## config.mk

```make
export PLATFORM = asap7
export DESIGN_NAME = icache
export DESIGN_NICKNAME = d
export VERILOG_FILES = /design/src/rtl/icache.sv
export SDC_FILE = /design/constraint.sdc
export NUM_CORES = 1
export LEC_CHECK = 0
export BUFFER_PORTS_ARGS = -buffer_cell BUFx2_ASAP7_75t_R
export CAP_MARGIN = 20
export CORE_MARGIN = 1
export CORE_UTILIZATION = 65
export CORNER = TC
export DETAILED_ROUTE_END_ITERATION = 7
export PLACE_DENSITY_LB_ADDON = 0.05
export SYNTH_ARGS = -nofsm -noshare
export SYNTH_HDL_FRONTEND = slang
export SYNTH_SLANG_ARGS = --single-unit
export TNS_END_PERCENT = 100
```

## constraint.sdc

```tcl
# times in ps, capacitances in fF
create_clock -name CLK -period 1270 [get_ports CLK]
set_clock_uncertainty 20 [all_clocks]
set_input_delay 254 -clock CLK [delete_from_list [all_inputs] [get_ports CLK]]
set_output_delay 254 -clock CLK [all_outputs]
set_load 0.5 [all_outputs]
```

## src/rtl/icache.sv

```systemverilog
// Direct-mapped read-only instruction cache with single-word refill.
// Hits return combinationally; misses stall the datapath until refilled.
module icache #(
    parameter int SETS = 16
) (
    input  logic        CLK,
    input  logic        RST,
    input  logic        flush,
    input  logic        dp_imemREN,
    input  logic [31:0] dp_imemaddr,
    output logic        dp_ihit,
    output logic [31:0] dp_imemload,
    output logic        ram_iREN,
    output logic [31:0] ram_iaddr,
    input  logic        ram_iwait,
    input  logic [31:0] ram_iload,
    output logic [31:0] hit_count,
    output logic [31:0] miss_count
);

    localparam int IW = $clog2(SETS);
    localparam int TW = 30 - IW;

    localparam logic [0:0] S_IDLE  = 1'b0;
    localparam logic [0:0] S_FETCH = 1'b1;

    logic [0:0]    r_state;
    logic [SETS-1:0] r_valid;
    logic [TW-1:0] r_tag  [SETS];
    logic [31:0]   r_data [SETS];
    logic [31:0]   r_miss_addr;
    logic [31:0]   r_hit_cnt;
    logic [31:0]   r_miss_cnt;

    logic [IW-1:0] w_idx;
    logic [TW-1:0] w_tag;
    logic [IW-1:0] w_fidx;
    logic [TW-1:0] w_ftag;
    logic          w_idle;
    logic          w_hit;
    logic          w_miss;
    logic          w_fill;

    assign w_idx  = dp_imemaddr[IW+1:2];
    assign w_tag  = dp_imemaddr[31:IW+2];
    assign w_fidx = r_miss_addr[IW+1:2];
    assign w_ftag = r_miss_addr[31:IW+2];

    assign w_idle = (r_state == S_IDLE);
    assign w_hit  = w_idle & dp_imemREN & r_valid[w_idx]
                  & (r_tag[w_idx] == w_tag);
    assign w_miss = w_idle & dp_imemREN & ~w_hit;
    assign w_fill = (r_state == S_FETCH) & ~ram_iwait;

    assign dp_ihit     = w_hit;
    assign dp_imemload = w_hit ? r_data[w_idx] : 32'd0;
    assign ram_iREN    = (r_state == S_FETCH);
    assign ram_iaddr   = (r_state == S_FETCH) ? r_miss_addr : 32'd0;
    assign hit_count   = r_hit_cnt;
    assign miss_count  = r_miss_cnt;

    always_ff @(posedge CLK) begin
        if (RST) begin
            r_state     <= S_IDLE;
            r_valid     <= '0;
            r_miss_addr <= 32'd0;
            r_hit_cnt   <= 32'd0;
            r_miss_cnt  <= 32'd0;
            for (int i = 0; i < SETS; i++) begin
                r_tag[i]  <= '0;
                r_data[i] <= 32'd0;
            end
        end else begin
            if (w_hit)
                r_hit_cnt <= r_hit_cnt + 32'd1;
            if (w_miss) begin
                r_miss_addr <= {dp_imemaddr[31:2], 2'b00};
                r_miss_cnt  <= r_miss_cnt + 32'd1;
                r_state     <= S_FETCH;
            end
            if (w_fill) begin
                r_tag[w_fidx]  <= w_ftag;
                r_data[w_fidx] <= ram_iload;
                r_state        <= S_IDLE;
            end
            // Flush wins over a same-edge install: the line lands invalid.
            if (flush)
                r_valid <= '0;
            else if (w_fill)
                r_valid[w_fidx] <= 1'b1;
        end
    end

endmodule

```

; ---- Yosys cells after proc, flatten, opt, wreduce, memory -nomap -nowiden
; Memories as Yosys holds them, arrays and structs flattened.
; Cells that the tools add are included.
[word_totals]
ff_bits = 111
ramBits = 928
mem_count = 2
out_inout_bits = 130
[memory_table]
columns = name, depth, word_bits, read_ports, rd_ports_with_merged_regs, write_ports, line
row1 = r_data, 16, 32, 1, 0, 16, 30  ; logic [31:0] r_data [SETS];
row2 = r_tag, 16, 26, 1, 0, 16, 29  ; logic [TW-1:0] r_tag [SETS];
[op_classes]
n_mux = 17
n_reduce_logical = 5
n_lt_le_gt_ge = 3
addsub = 2
bitwise = 9
n_eq_ne = 1
[op_table]
columns = operator, count
row1 = $mux W32, 3
row2 = $add A32 B1 Y32 const B, 2
row3 = $reduce_or A32 Y1, 1
row4 = $eq A26 B26 Y1, 1
row5 = $mux W26, 1
row6 = $reduce_or A26 Y1, 1
row7 = $or A16 B16 Y16, 1
row8 = $lt A4 B5 Y1 const B, 2
row9 = $mux W1, 9
row10 = $mux W4, 2
row11 = $and A1 B1 Y1, 5
row12 = $bmux W1 S4, 1
row13 = $demux W1 S4, 1
row14 = $ge A4 B1 Y1 const B, 1
row15 = $reduce_or A2 Y1, 2
row16 = $not A1 Y1, 3
row17 = $logic_and A1 B1 Y1, 1

; ---- Depth between registers and ports, before layout
; Gate-level depths: netlist of the first run.
[logic_depth]
word_depth = 7
ltp_mapped = 16
mapped_depth_nobuf = 10

; ---- Least setup slack after synthesis of the first run
; Ideal clock, no wire load.
[synth_path]
kind = input port to output port
from = input port dp_imemaddr[3]
to = output port dp_imemload[10]
slack_ps = 330.6
n_path_buf = 7
arrival_time_ps = 665.4
required_time_ps = 996.0
path_stages = 16
cell_sequence = BUFx6f -> BUFx12f -> INVx3 -> BUFx2 -> BUFx2 -> AO21x1 -> AO22x1 -> OR3x1 -> AO21x1 -> AOI22x1 -> AND4x1 -> AND4x1 -> BUFx3 -> BUFx3 -> BUFx3 -> OA21x2
[synth_via]
elab_chain_len = 5
[synth_lines]
columns = element, line
row1 = start: declaration, 10  ; input logic [31:0] dp_imemaddr,
row2 = branches (longest 4 deep; another with $mem_v2 Z16 W26), --
row3 = $mux W32 *, 56  ; assign dp_imemload = w_hit ? r_data[w_idx] : 32'd0;
row4 = end: declaration, 12  ; output logic [31:0] dp_imemload,
; Every way passes the cells marked *. The select of a mux whose other input is x is not followed.

; ---- Worst setup path in the final report of the first run
[layout_path]
from = input port dp_imemaddr[3]
to = output port dp_imemload[1]
; Same word-level chain as after synthesis.

==> results.md, run 1 <==
CTS:
- Counting the buffers created by CTS gives 55.
- The buffer count from post-CTS setup fixing is 0.
- The post-cts hold buffer count is 0.
- The number of sinks driven by the clock tree is ~1000.
- After clock tree synthesis, the clock-pin slew on the worst setup and hold paths is between 15 and 20 ps.
- The number of H-tree levels is 2.
- The post-CTS resize count is 0.
- The longest clock path from root to sink contains 3 buffers.
- The cell sitting at the root of the clock tree is a BUFx8_ASAP7_75t_R.
- TritonCTS built the clock tree.
- The clock network latency to the later pin of the worst-skew pair is 111 ps.

Die:
- Once the floorplan was initialized, standard cells occupied between 60% and 70% of the core.
- The die boundary width is 36.1 um.
- The floorplan step defined a die boundary enclosing between 1000 and 1500 um^2.
- 199 I/O pins were placed.
- The die height is 36.1 um.
- The cell row count is ~130.
- The core region is ~1100 um^2.

Drt:
- The average wire length per cell after detail routing is just over 3 um.
- Detailed routing inserted a total of approximately 56000 vias.
- The pre-antenna-repair detailed-routing pass consisted of 5 iterations.
- For this run, design rule violations remaining after detail routing come to 0.
- The iteration-0 DRC count of the detailed router is just under 2000.
- The aggregate routed wire length is around 18000 um.
- Dividing the detail-routed via count by the number of cells gives between 9 and 10.
- The count of nets left with antenna violations once routing finished came out at 0.

Run status:
- The flow ran to the end, and the final reports show no timing, DRC or antenna violations.

Synthesis:
- The synthesized design spends more area on one cell type than any other, namely DFFHQNx1_ASAP7_75t_R.
- Sorting the synthesized cells by how often they occur yields 1360 x OA211x2_ASAP7_75t_R, 1054 x NAND2x1_ASAP7_75t_R, 1039 x DFFHQNx1_ASAP7_75t_R.
- Synthesis produced a netlist whose cell count is between 5000 and 6000.
- The netlist uses 41 different library cells.
- The flop and latch count out of synthesis is about 1000.
- In this run the biggest area consumer among cell types represents 40.2% of the synthesized area.
- The most common cell in the synthesized netlist is OA211x2_ASAP7_75t_R.
- In the synthesized netlist the dominant register cell turns out to be DFFHQNx1_ASAP7_75t_R.
- Yosys attributes the largest share of cell area to DFFHQNx1_ASAP7_75t_R 40%, OA211x2_ASAP7_75t_R 21%, NAND2x1_ASAP7_75t_R 12%, BUFx2_ASAP7_75t_R 5.6%, AO21x1_ASAP7_75t_R 5.0%.
- The average size of a mapped cell is ~0.13 um^2.
- The synthesized netlist occupies a cell area of roughly 750 um^2.
- For this run, the number of Yosys warnings is 1.
- In the synthesized netlist the async set-or-reset flop fraction comes to 0%.
- The post-synthesis sequential area ratio is around 40%.

Min path:
- The worst hold path belongs to the class flip-flop to flip-flop.
- In this run the most critical hold path is launched from r_valid[9]$_SDFFE_PP0P_.

Layout:
- The total area of multi-input combinational cells is 381 um^2.
- The proportion of layout cells with a drive suffix above 1 is a little over a third.
- The post-synthesis to final-layout area growth is 1.33%.
- The sequential cell area is between 300 and 400 um^2.
- The number of antenna diodes in the final layout is 0.
- The final net count is roughly 5700.
- The count of cells in the finished layout, fillers not included, comes to about 6000.
- After filler insertion, the fill cell instance count of the layout stands at 6107.

Setup path:
- The setup path with the least slack is of type input port to primary output.
- Data on the critical path is required at its endpoint by approximately 1000 ps.
- The largest fanout of any net on the critical path is 110.
- The worst setup path is launched from an input port.
- The worst register-to-register path begins at r_tag[7][8]$_SDFFCE_PN0P_.
- STA classifies the critical path endpoint as a primary output.
- The startpoint of the worst setup timing path is dp_imemaddr[3].
- Data arrives at the worst endpoint at 922 ps.

STA:
- The final setup violation count is 0.
- The final-layout setup total negative slack is 0 ps.
- In this run the tightest slew margin relative to its limit is approximately 5.3%.
- The count of final max-slew check failures is 0.
- The setup slack after layout is ~74 ps.
- The number of hold violations in the final report is 0.
- Setup repair after global routing left no endpoint under its margin.
- The achievable frequency is 836 MHz.
- The measured slew at the worst slew-check pin is a little over 300 ps.
- After layout, the worst path uses between 90 and 100% of the clock period.
- The worst path needs 1196 ps of the cycle, external delays included.

GRT:
- In the global route stage, overall resource usage came out at between 10% and 20%.
- The first global-routing pass estimated between 20000 and 30000 um of wire.
- Entering global routing, the biggest net connects ~200 pins.
- The via count of the first global-routing pass was 47600.
- The total overflow left after global routing is 0.

Job:
- The max-cap check violation count is 0.

Pwr:
- The total power after layout is approximately 1.9 mW.
- The worst-case IR drop observed on VDD is ~1600 uV.
- The static leakage is 734 nW.
- Dividing total power by cell area gives a power density of approximately 2500 nW/um^2.

Place:
- Once placement completed, the tool counted placed cells totaling just under 6000.
- The final weighted congestion of routability-driven global placement is 0.571.
- The number of buffer cells added on primary ports is 194.
- Timing analysis after detailed placement gives a worst setup slack of roughly 130 ps.
- The estimated wirelength of the detail-placed design is a little under 10000 um.
routing by layer:
metal / routed length, um / part of all wire, % / track usage, %
M7: 0 / 0 / 0
M6: 5 / 0.027 / 0
M5: 371 / 2.0 / 2.10
M4: 2470 / 14 / 3.42
M3: 8970 / 49 / 33.6
M2: 6380 / 35 / 39.2
cell families after synthesis:
logic type | count (synthesis) | share of synthesized area [%]
AOI/OAI and AO/OA | 2039 | 30.1
and+or+nand+nor | 1696 | 20.2
buffers and inverters | 1141 | 9.23
DFF | 1039 | 40.2
xor gates and xnor gates | 16 | 0.340
other | 1 | 0.00580
worst max-delay path, stage by stage:
cell and delay, ps:
BUFx8_ASAP7_75t_R 30, BUFx6f_ASAP7_75t_R 52, OA211x2_ASAP7_75t_R 106, OR3x1_ASAP7_75t_R 38
NAND3x1_ASAP7_75t_R 24, AND4x1_ASAP7_75t_R 43, AND5x1_ASAP7_75t_R 52, AND4x1_ASAP7_75t_R 100
BUFx6f_ASAP7_75t_R 46, OA21x2_ASAP7_75t_R 30, BUFx2_ASAP7_75t_R 20
path summary, 6_finish.rpt:
kind                                                     to  slack, ps  cells after the start
worst max-delay path                         dp_imemload[1]         74                     11
worst max register to register  miss_count[25]$_SDFFE_PP0P_        563                     12
worst min register to register      r_valid[9]$_SDFFE_PP0P_         33                      1
worst min-delay path                r_valid[9]$_SDFFE_PP0P_         33                      1
cells in the final DEF, fill, tap and decap left out, types with 38 or more instances in the layout:
| cell | synthesis | routed |
|---|---|---|
| AND2x2_ASAP7_75t_R | 90 | 90 |
| AOI21x1_ASAP7_75t_R | 57 | 57 |
| OR4x1_ASAP7_75t_R | 38 | 38 |
| NAND2x1_ASAP7_75t_R | 1054 | 1054 |
| OA211x2_ASAP7_75t_R | 1360 | 1360 |
| OAI21x1_ASAP7_75t_R | 40 | 40 |
| OR3x1_ASAP7_75t_R | 221 | 221 |
| AND3x1_ASAP7_75t_R | 84 | 84 |
| AO21x1_ASAP7_75t_R | 431 | 431 |
| DFFHQNx1_ASAP7_75t_R | 1039 | 1038 |
| BUFx2_ASAP7_75t_R | 584 | 205 |
| OA21x2_ASAP7_75t_R | 79 | 79 |
| INVx1_ASAP7_75t_R | 511 | 508 |
| BUFx16f_ASAP7_75t_R | 0 | 52 |
| NOR2x1_ASAP7_75t_R | 104 | 104 |
| BUFx3_ASAP7_75t_R | 34 | 54 |
metrics by stage:
step	cell area, um^2	hold slack, ps	utilization (%)
3_5_place_dp	739	32.8	64.3
2_1_floorplan	754	30.9	-
5_1_grt	764	33.9	66.5
4_1_cts	762	32.8	66.4
3_3_place_gp	739	32.4	64.3
6_report	764	32.6	66.5
power by group:
group          internal (mW)  total, mW  switching, mW
clock                  0.373      0.717          0.344
sequential             0.984      0.993        0.00848
combinational         0.0836      0.207          0.123
area by class of cell:
type,instances,share of cell area (%)
inverters,513,2.96
well taps,313,1.19
repair buffers,274,3.19
tie cells,2,0.0115
multi-input cells,3751,49.9
clock inverters,7,0.0802
clock buffers,94,2.99
flip-flops and latches,1039,39.7
state kept, by name (all words and copies together) (netlist names):
register and cells:
ram_iREN 1, r_tag 416, r_data 512, miss_count 32, r_valid 16, hit_count 32, r_miss_addr 30
No activity file was read; power rests on OpenSTA's default activity.
==> inputs of run 2 (changes only) <==
--- a/config.mk
+++ b/config.mk
@@ -12,2 +12,3 @@
 export CORNER = TC
+export CTS_BUF_LIST = BUFx8_ASAP7_75t_R BUFx16f_ASAP7_75t_R
 export DETAILED_ROUTE_END_ITERATION = 7
==> constraint.sdc (replaced) <==
# times in ps, capacitances in fF
create_clock -name CLK -period 1270 [get_ports CLK]
set_clock_uncertainty 20 [all_clocks]
set_input_delay 63.5 -clock CLK [delete_from_list [all_inputs] [get_ports CLK]]
set_output_delay 63.5 -clock CLK [all_outputs]
set_load 0.5 [all_outputs]
==> run 2 against run 1 <==
The run now ends with max-slew violations unresolved. Via count rose by 0.87%. Die area did not move. Cell count rose by 1.9%. Setup slack improved by 280 ps. Global-route usage rose by 0.052 points. Largest cell class unchanged. Largest power group unchanged.
==> results.md, run 2 (synthesis results as in run 1) <==
GRT:
- The total global routing track utilization is 16.2% (+0.052 points).
- The wire length of the first global-routing pass is 27100 um (+0.45%).
- The via count of the first global-routing pass came to 47400 (-0.25%).
- The pin count of the biggest net entering global routing is 225 (+9.8%).
- The total grt overflow is 0 (unchanged).

Setup path:
- The arrival time reported for the critical path endpoint is 828 ps (-94 ps).
- The critical path launch point type is an input port.
- The critical path in this run is classified as input port to primary output.
- The capturing element type of the critical path is a primary output.
- The required time reported for the critical path endpoint was 1187 ps (+191 ps).
- The worst reg-to-reg setup slack was 521 ps (-43 ps).
- The startpoint of the lowest-slack register-to-register path is ram_iREN$_SDFFE_PP0P_.
- The largest fanout of any net on the critical path came to 79 (-28%).
- The cell depth of the worst flop-to-flop path is 11 (-1).
- The end of the worst register-to-register path is r_miss_addr[10]$_SDFFE_PP0P_.

Place:
- The post-placement setup slack was 369 ps (+237 ps).
- The number of buffer cells added on primary ports was 194 (unchanged).
- The final weighted congestion of routability-driven global placement is 0.568 (-0.42%).
- The total instance count after detailed placement is 5881 (-0.12%).
- The estimated wirelength of the detail-placed design was 9850 um (-0.82%).

Drt:
- The detailed-routing iteration count for the pre-antenna-repair pass was 6 (+1).
- The per-cell via count in the routed design is 9.18 (-1.0%).
- The final antenna-violating net count is 0 (unchanged).
- The aggregate routed wire length came to 18300 um (+0.35%).
- The via count came to 56100 (+0.87%).
- The average wire length per cell after detail routing is 2.99 um (-1.5%).
- The DRC violation count after routing was 0 (unchanged).
- The iteration-0 DRC count of the detailed router is 1807 (-7.2%).

Die:
- The cell row count is 125 (unchanged).
- The initial cell density of the core is 65.7% (unchanged).
- The core area is 1150 um^2 (unchanged).
- The top-level I/O count is 199 (unchanged).
- The die height is 36.1 um (unchanged).
- The die boundary width is 36.1 um (unchanged).
- The die area came to 1300 um^2 (unchanged).

CTS:
- TritonCTS built the clock tree.
- The clock network latency to the later pin of the worst-skew pair is 111 ps (about the same).
- The number of sinks driven by the clock tree was 1039 (unchanged).
- The total CTS buffers is 55 (unchanged).
- The clock tree buffer depth is 3 (unchanged).
- The number of H-tree levels was 2 (unchanged).
- The clock-pin slew of the registers on the worst-case setup and hold paths is 17 ps (about the same).
- The tree is rooted in a BUFx8_ASAP7_75t_R.

Layout:
- The register ranked first by flip-flop count is r_data.
- The proportion of layout cells with a drive suffix above 1 is 36.0% (+1.2 points).
- The library cell used most frequently in the layout, excluding fill and tap cells, is OA211x2_ASAP7_75t_R.
- The number of flip-flops in the largest register is 512 (unchanged).
- The number of inserted filler cells in the final layout came to 6060 (-0.77%).
- In the final layout, the registers with the most flip-flops are r_data x512, r_tag x416.
- The sequential cell area is 303 um^2 (unchanged).
- The final net count is 5819 (+2.0%).
- The post-synthesis to final-layout area growth is 2.15%.
- The number of antenna cells inserted was 0 (unchanged).
- The total area of multi-input combinational cells is 381 um^2 (unchanged).
- The share of the core filled with cells in the final layout came to 67.1% (+0.53 points).
- In the layout the commonest cells are 1360 x OA211x2_ASAP7_75t_R, 1054 x NAND2x1_ASAP7_75t_R, 1038 x DFFHQNx1_ASAP7_75t_R.
- The final cell count without fillers is 6108 (+1.9%).

STA:
- The final-layout setup total negative slack is 0 ps (unchanged).
- The final setup violation count is 0 (unchanged).
- The final cycle utilization of the critical path is 71.8% (-22 points).
- The number of hold violations in the final report is 0 (unchanged).
- The count of final max-slew check failures is 173 (+173).
- The normalized max-slew margin is -5.87% (-11 points).
- The measured slew at the worst slew-check pin is 339 ps (+35.7 ps).
- The achievable frequency is 1100 MHz (+31%).
- Setup repair after global routing left no endpoint under its margin.
- The setup slack after layout is 358 ps (+284 ps).
- The shortest period the worst path allows is 912 ps (-284 ps).

Job:
- The max-cap check violation count is 0 (unchanged).

Min path:
- The launch point of the worst hold path is dp_imemaddr[12].
- The worst hold path stage count is 4 (+3).
- The path with the worst hold slack has its endpoint at r_miss_addr[12]$_SDFFE_PP0P_.
- The type of the worst min-delay path is input port to flip-flop.

Pwr:
- The maximum resistive drop on vdd was 1490 uV (-5.2%).
- The power per cell area is 2490 nW/um^2 (-0.79%).
- The total power after layout was 1.92 mW (about the same).
- The static leakage is 738 nW (+0.51%).

Run status:
- The checks that failed: max-slew violations.
- The run finished, with violations left.
run 2: repair_timing:
action | in CTS | in global routing
hold endpoints to repair | 527 | 4
hold buffers | 122 | 3
gates resized for setup | 0 | 0
setup buffers | 0 | 0
run 2: worst max-delay path, cell delays in order:
cell	delay, ps
BUFx8_ASAP7_75t_R	38
INVx3_ASAP7_75t_R	104
BUFx3_ASAP7_75t_R	87
AO21x1_ASAP7_75t_R	38
AO22x1_ASAP7_75t_R	28
OR3x1_ASAP7_75t_R	48
NAND3x1_ASAP7_75t_R	25
AND3x1_ASAP7_75t_R	34
AND4x1_ASAP7_75t_R	42
AND4x1_ASAP7_75t_R	121
BUFx3_ASAP7_75t_R	73
OA21x2_ASAP7_75t_R	41
BUFx2_ASAP7_75t_R	21
run 2: cell type report:
cell class                 count  area share, %
inverter                     513           2.94
clock buffer                  74           2.80
sequential                  1039           39.3
timing repair buffer         388           3.98
clock inverter                28          0.223
multi-input combinational   3751           49.5
tie                            2         0.0114
tap                          313           1.19
run 2: per-stage QoR:
step           instance area (um^2)  hold slack, ps
5_1_grt                         770           0.217
4_1_cts                         770           0.148
2_1_floorplan                   754            30.9
6_report                        770            7.74
3_5_place_dp                    738            33.5
3_3_place_gp                    738            32.5
run 2: how the worst max path moves through the flow:
stage,from,to,slack (ps),depth (start not counted)
2_1_floorplan,dp_imemaddr[3],dp_imemload[10],712,16
3_3_place_gp,dp_imemaddr[2],hit_count[30]$_SDFFE_PP0P_,369,13
3_5_place_dp,dp_imemaddr[2],hit_count[30]$_SDFFE_PP0P_,369,13
4_1_cts,dp_imemaddr[2],dp_imemload[14],375,13
5_1_grt,dp_imemaddr[2],dp_imemload[14],339,13
6_report,dp_imemaddr[2],dp_imemload[14],358,13
run 2: where the power goes:
group / total (mW) / switching, mW / internal, mW
registers: 0.993 / 0.00848 / 0.984
logic: 0.213 / 0.125 / 0.0880
clock network: 0.711 / 0.347 / 0.364
run 2: routing by layer:
metal,track usage [%],vias up,routed length [um]
M2,39.9,30700,6400
M4,3.27,339,2560
M1,-,20300,-
M5,2.17,2,354
M3,33.2,4675,8940
M6,0,2,0
M7,0,-,3
==> inputs of run 3 (changes only) <==
Settings changed: CORE_UTILIZATION 65 to 56.
Clock period 1270 ps to 830 ps, I/O delays scaled along.
==> run 3 against run 2 <==
The flow now finishes without violations. Sequential share of layout area is 0.59 points lower. Sequential cell count stayed put. Die area is 15% higher. Total power is 51% higher. Combinational power is 59% higher. Sequential power is 53% higher. Setup slack worse by 270 ps. Utilization is 8.5 points lower. Count of clock-buffer cells in the layout is 8 lower. Non-clock buffer count is 141 higher. Critical path type unchanged.
==> results.md, run 3 (synthesis results as in run 1) <==
Place:
- The post-placement setup slack is 124 ps (-245 ps).
- The estimated wirelength of the detail-placed design came to 10500 um (+7.1%).
- The final weighted congestion of routability-driven global placement is 0.574 (+1.1%).
- The number of buffer cells added on primary ports came to 194 (unchanged).

Drt:
- The length of routed wiring on M2 is 7070 um (+11%).
- The wire length on M4 was 2310 um (-9.9%).
- The iteration-0 DRC count of the detailed router is 1781 (-1.4%).
- The aggregate routed wire length is 19100 um (+4.3%).
- The per-cell via count in the routed design came to 9.02 (-1.7%).
- The detailed-routing iteration count for the pre-antenna-repair pass is 5 (-1).
- The DRC violation count after routing was 0 (unchanged).
- The via count came to 56600 (+0.94%).
- The average wire length per cell after detail routing came to 3.04 um (+1.5%).
- The amount of wire on M3 after detailed routing came to 9320 um (+4.2%).
- The final antenna-violating net count came to 0 (unchanged).

Layout:
- The number of inserted filler cells in the final layout is 6986 (+15%).
- In the final layout, the registers with the most flip-flops are r_data x512, r_tag x416.
- The number of flip-flops in the largest register is 512 (unchanged).
- The number of antenna cells inserted is 0 (unchanged).
- The sequential cell area is 303 um^2 (unchanged).
- The share of the core filled with cells in the final layout came to 58.6% (-8.5 points).
- The register ranked first by flip-flop count is r_data.
- The top cell types in the final layout, fill and taps aside, are 1360 x OA211x2_ASAP7_75t_R, 1054 x NAND2x1_ASAP7_75t_R, 1038 x DFFHQNx1_ASAP7_75t_R.
- The proportion of layout cells with a drive suffix above 1 came to 37.5% (+1.5 points).
- The final net count is 5961 (+2.4%).
- The most common library cell in the layout ignoring fill and taps is OA211x2_ASAP7_75t_R.
- Relative to the synthesized area, the layout overhead comes to 3.71%.
- The total area of multi-input combinational cells is 381 um^2 (unchanged).

Min path:
- The launch point of the worst hold path is ram_iload[21].
- The type of the worst min-delay path is input port to flip-flop.

CTS:
- The clock tree from TritonCTS is done.
- The number of sinks driven by the clock tree is 1039 (unchanged).
- The post-CTS resize count was 0 (unchanged).
- The clock tree buffer depth was 3 (unchanged).
- The buffer count from post-CTS setup fixing is 0 (unchanged).
- The root buffer cell chosen for the clock tree is BUFx8_ASAP7_75t_R.
- The total CTS buffers is 56 (+1.8%).
- The clock-pin slew of the registers on the worst-case setup and hold paths came to 20 ps (+3 ps).
- The number of H-tree levels is 2 (unchanged).
- The clock network latency to the later pin of the worst-skew pair came to 112 ps (about the same).

Setup path:
- The critical path launch point type is an input port.
- The startpoint of the worst setup timing path is dp_imemaddr[3].
- The type of the setup path with the least slack is input port to primary output.
- The arrival time reported for the critical path endpoint is 684 ps (-144 ps).
- The startpoint of the lowest-slack register-to-register path is r_tag[6][16]$_SDFFCE_PN0P_.
- STA classifies the critical path endpoint as a primary output.
- The largest fanout of any net on the critical path is 57 (-28%).
- The required time reported for the critical path endpoint is 769 ps (-418 ps).

Run status:
- The run finished with clean final reports.

STA:
- The measured slew at the worst slew-check pin is 309 ps (-29.4 ps).
- The count of final max-slew check failures is 0 (-100%).
- The number of hold violations in the final report is 0 (unchanged).
- The final-layout setup total negative slack is 0 ps (unchanged).
- The achievable frequency is between 1000 and 1500 MHz.
- Setup repair after global routing left no endpoint under its margin.
- The normalized max-slew margin came to 3.31% (+9.2 points).
- Dividing the final minimum period by the clock period gives between 80% and 90%.
- The final setup violation count is 0 (unchanged).
- Subtracting the final worst setup slack from the clock period gives ~750 ps.
- The setup slack after layout came to 84.6 ps (-274 ps).
- The worst hold margin is 8.99 ps (+1.26 ps).

Die:
- The core area is 1330 um^2 (+16%).
- The top-level I/O count was 199 (unchanged).
- The die boundary width is 38.7 um (+7.3%).
- The die area is 1500 um^2 (+15%).
- The initial cell density of the core was 56.5% (-9.2 points).
- The cell row count is 135 (+8.0%).
- The die height is 38.7 um (+7.3%).

GRT:
- The wire length of the first global-routing pass was 27900 um (+2.8%).
- The via count of the first global-routing pass is 47900 (+0.98%).
- The total global routing track utilization is 14.7% (-1.4 points).
- The total grt overflow is 0 (unchanged).
- The pin count of the biggest net entering global routing is 171 (-24%).

Pwr:
- The power per cell area was 3700 nW/um^2 (+49%).
- The maximum resistive drop on vdd is 2070 uV (+39%).
- The static leakage came to 753 nW (+2.1%).
- The total power after layout is 2.90 mW (+51%).

Job:
- The max-cap check violation count was 0 (unchanged).
[run 3: cell types whose count changed in the layout (fill, tap and decap cells not counted)]
cell / before / now
BUFx16f_ASAP7_75t_R: 59 / 57
BUFx8_ASAP7_75t_R: 17 / 14
INVx2_ASAP7_75t_R: 12 / 8
INVx3_ASAP7_75t_R: 8 / 17
BUFx2_ASAP7_75t_R: 315 / 433
INVx6_ASAP7_75t_R: 0 / 1
BUFx3_ASAP7_75t_R: 55 / 58
BUFx6f_ASAP7_75t_R: 11 / 27
INVx5_ASAP7_75t_R: 3 / 2
BUFx24_ASAP7_75t_R: 0 / 1
INVx1_ASAP7_75t_R: 516 / 519
[run 3: path summary, 6_finish.rpt]
path | endpoint | slack (ps) | cells after the start
setup / recovery | dp_imemload[21] | 85 | 12
hold / removal | r_data[12][21]$_SDFFCE_PN0P_ | 9 | 5
setup reg to reg | miss_count[25]$_SDFFE_PP0P_ | 254 | 11
hold reg to reg | r_valid[9]$_SDFFE_PP0P_ | 33 | 1
[run 3: report_power, final]
group | switching [mW] | internal, mW
Sequential | 0.0114 | 1.51
Combinational | 0.196 | 0.141
Clock | 0.533 | 0.508
Total | 0.740 | 2.16
[run 3: worst max-delay path: stages]
cell,delay (ps)
BUFx8_ASAP7_75t_R,33
INVx4_ASAP7_75t_R,66
BUFx6f_ASAP7_75t_R,54
OA211x2_ASAP7_75t_R,66
OR3x1_ASAP7_75t_R,38
NAND3x1_ASAP7_75t_R,23
AND4x1_ASAP7_75t_R,40
AND5x1_ASAP7_75t_R,48
AND4x1_ASAP7_75t_R,82
BUFx3_ASAP7_75t_R,54
OA21x2_ASAP7_75t_R,36
BUFx2_ASAP7_75t_R,24
[run 3: through the flow]
step	instance area (um^2)	std cells
after global placement	741	5925
after detailed placement	741	5925
after global routing	782	6274
after CTS	780	6270
final	782	6274
after floorplan	754	5933
[run 3: metal layers]
metal,track usage (%),vias up
M3,30.4,4062
M4,3.16,345
M5,1.70,2
M7,0,-
M1,-,20600
M6,0,0
M2,36.4,31600
[run 3: repair_timing]
item                                   in CTS  in global routing
endpoints found under the hold margin     573                  0
hold buffers                              243                  0
setup endpoints to repair                   0                  0
[run 3: area by class of cell]
class / count / area share, %
Clock buffer: 66 / 2.48
Multi-Input combinational cell: 3751 / 48.8
Tie cell: 2 / 0.0112
Clock inverter: 36 / 0.293
Timing Repair Buffer: 529 / 5.53
Sequential cell: 1039 / 38.8
Tap cell: 338 / 1.26
Inverter: 513 / 2.89
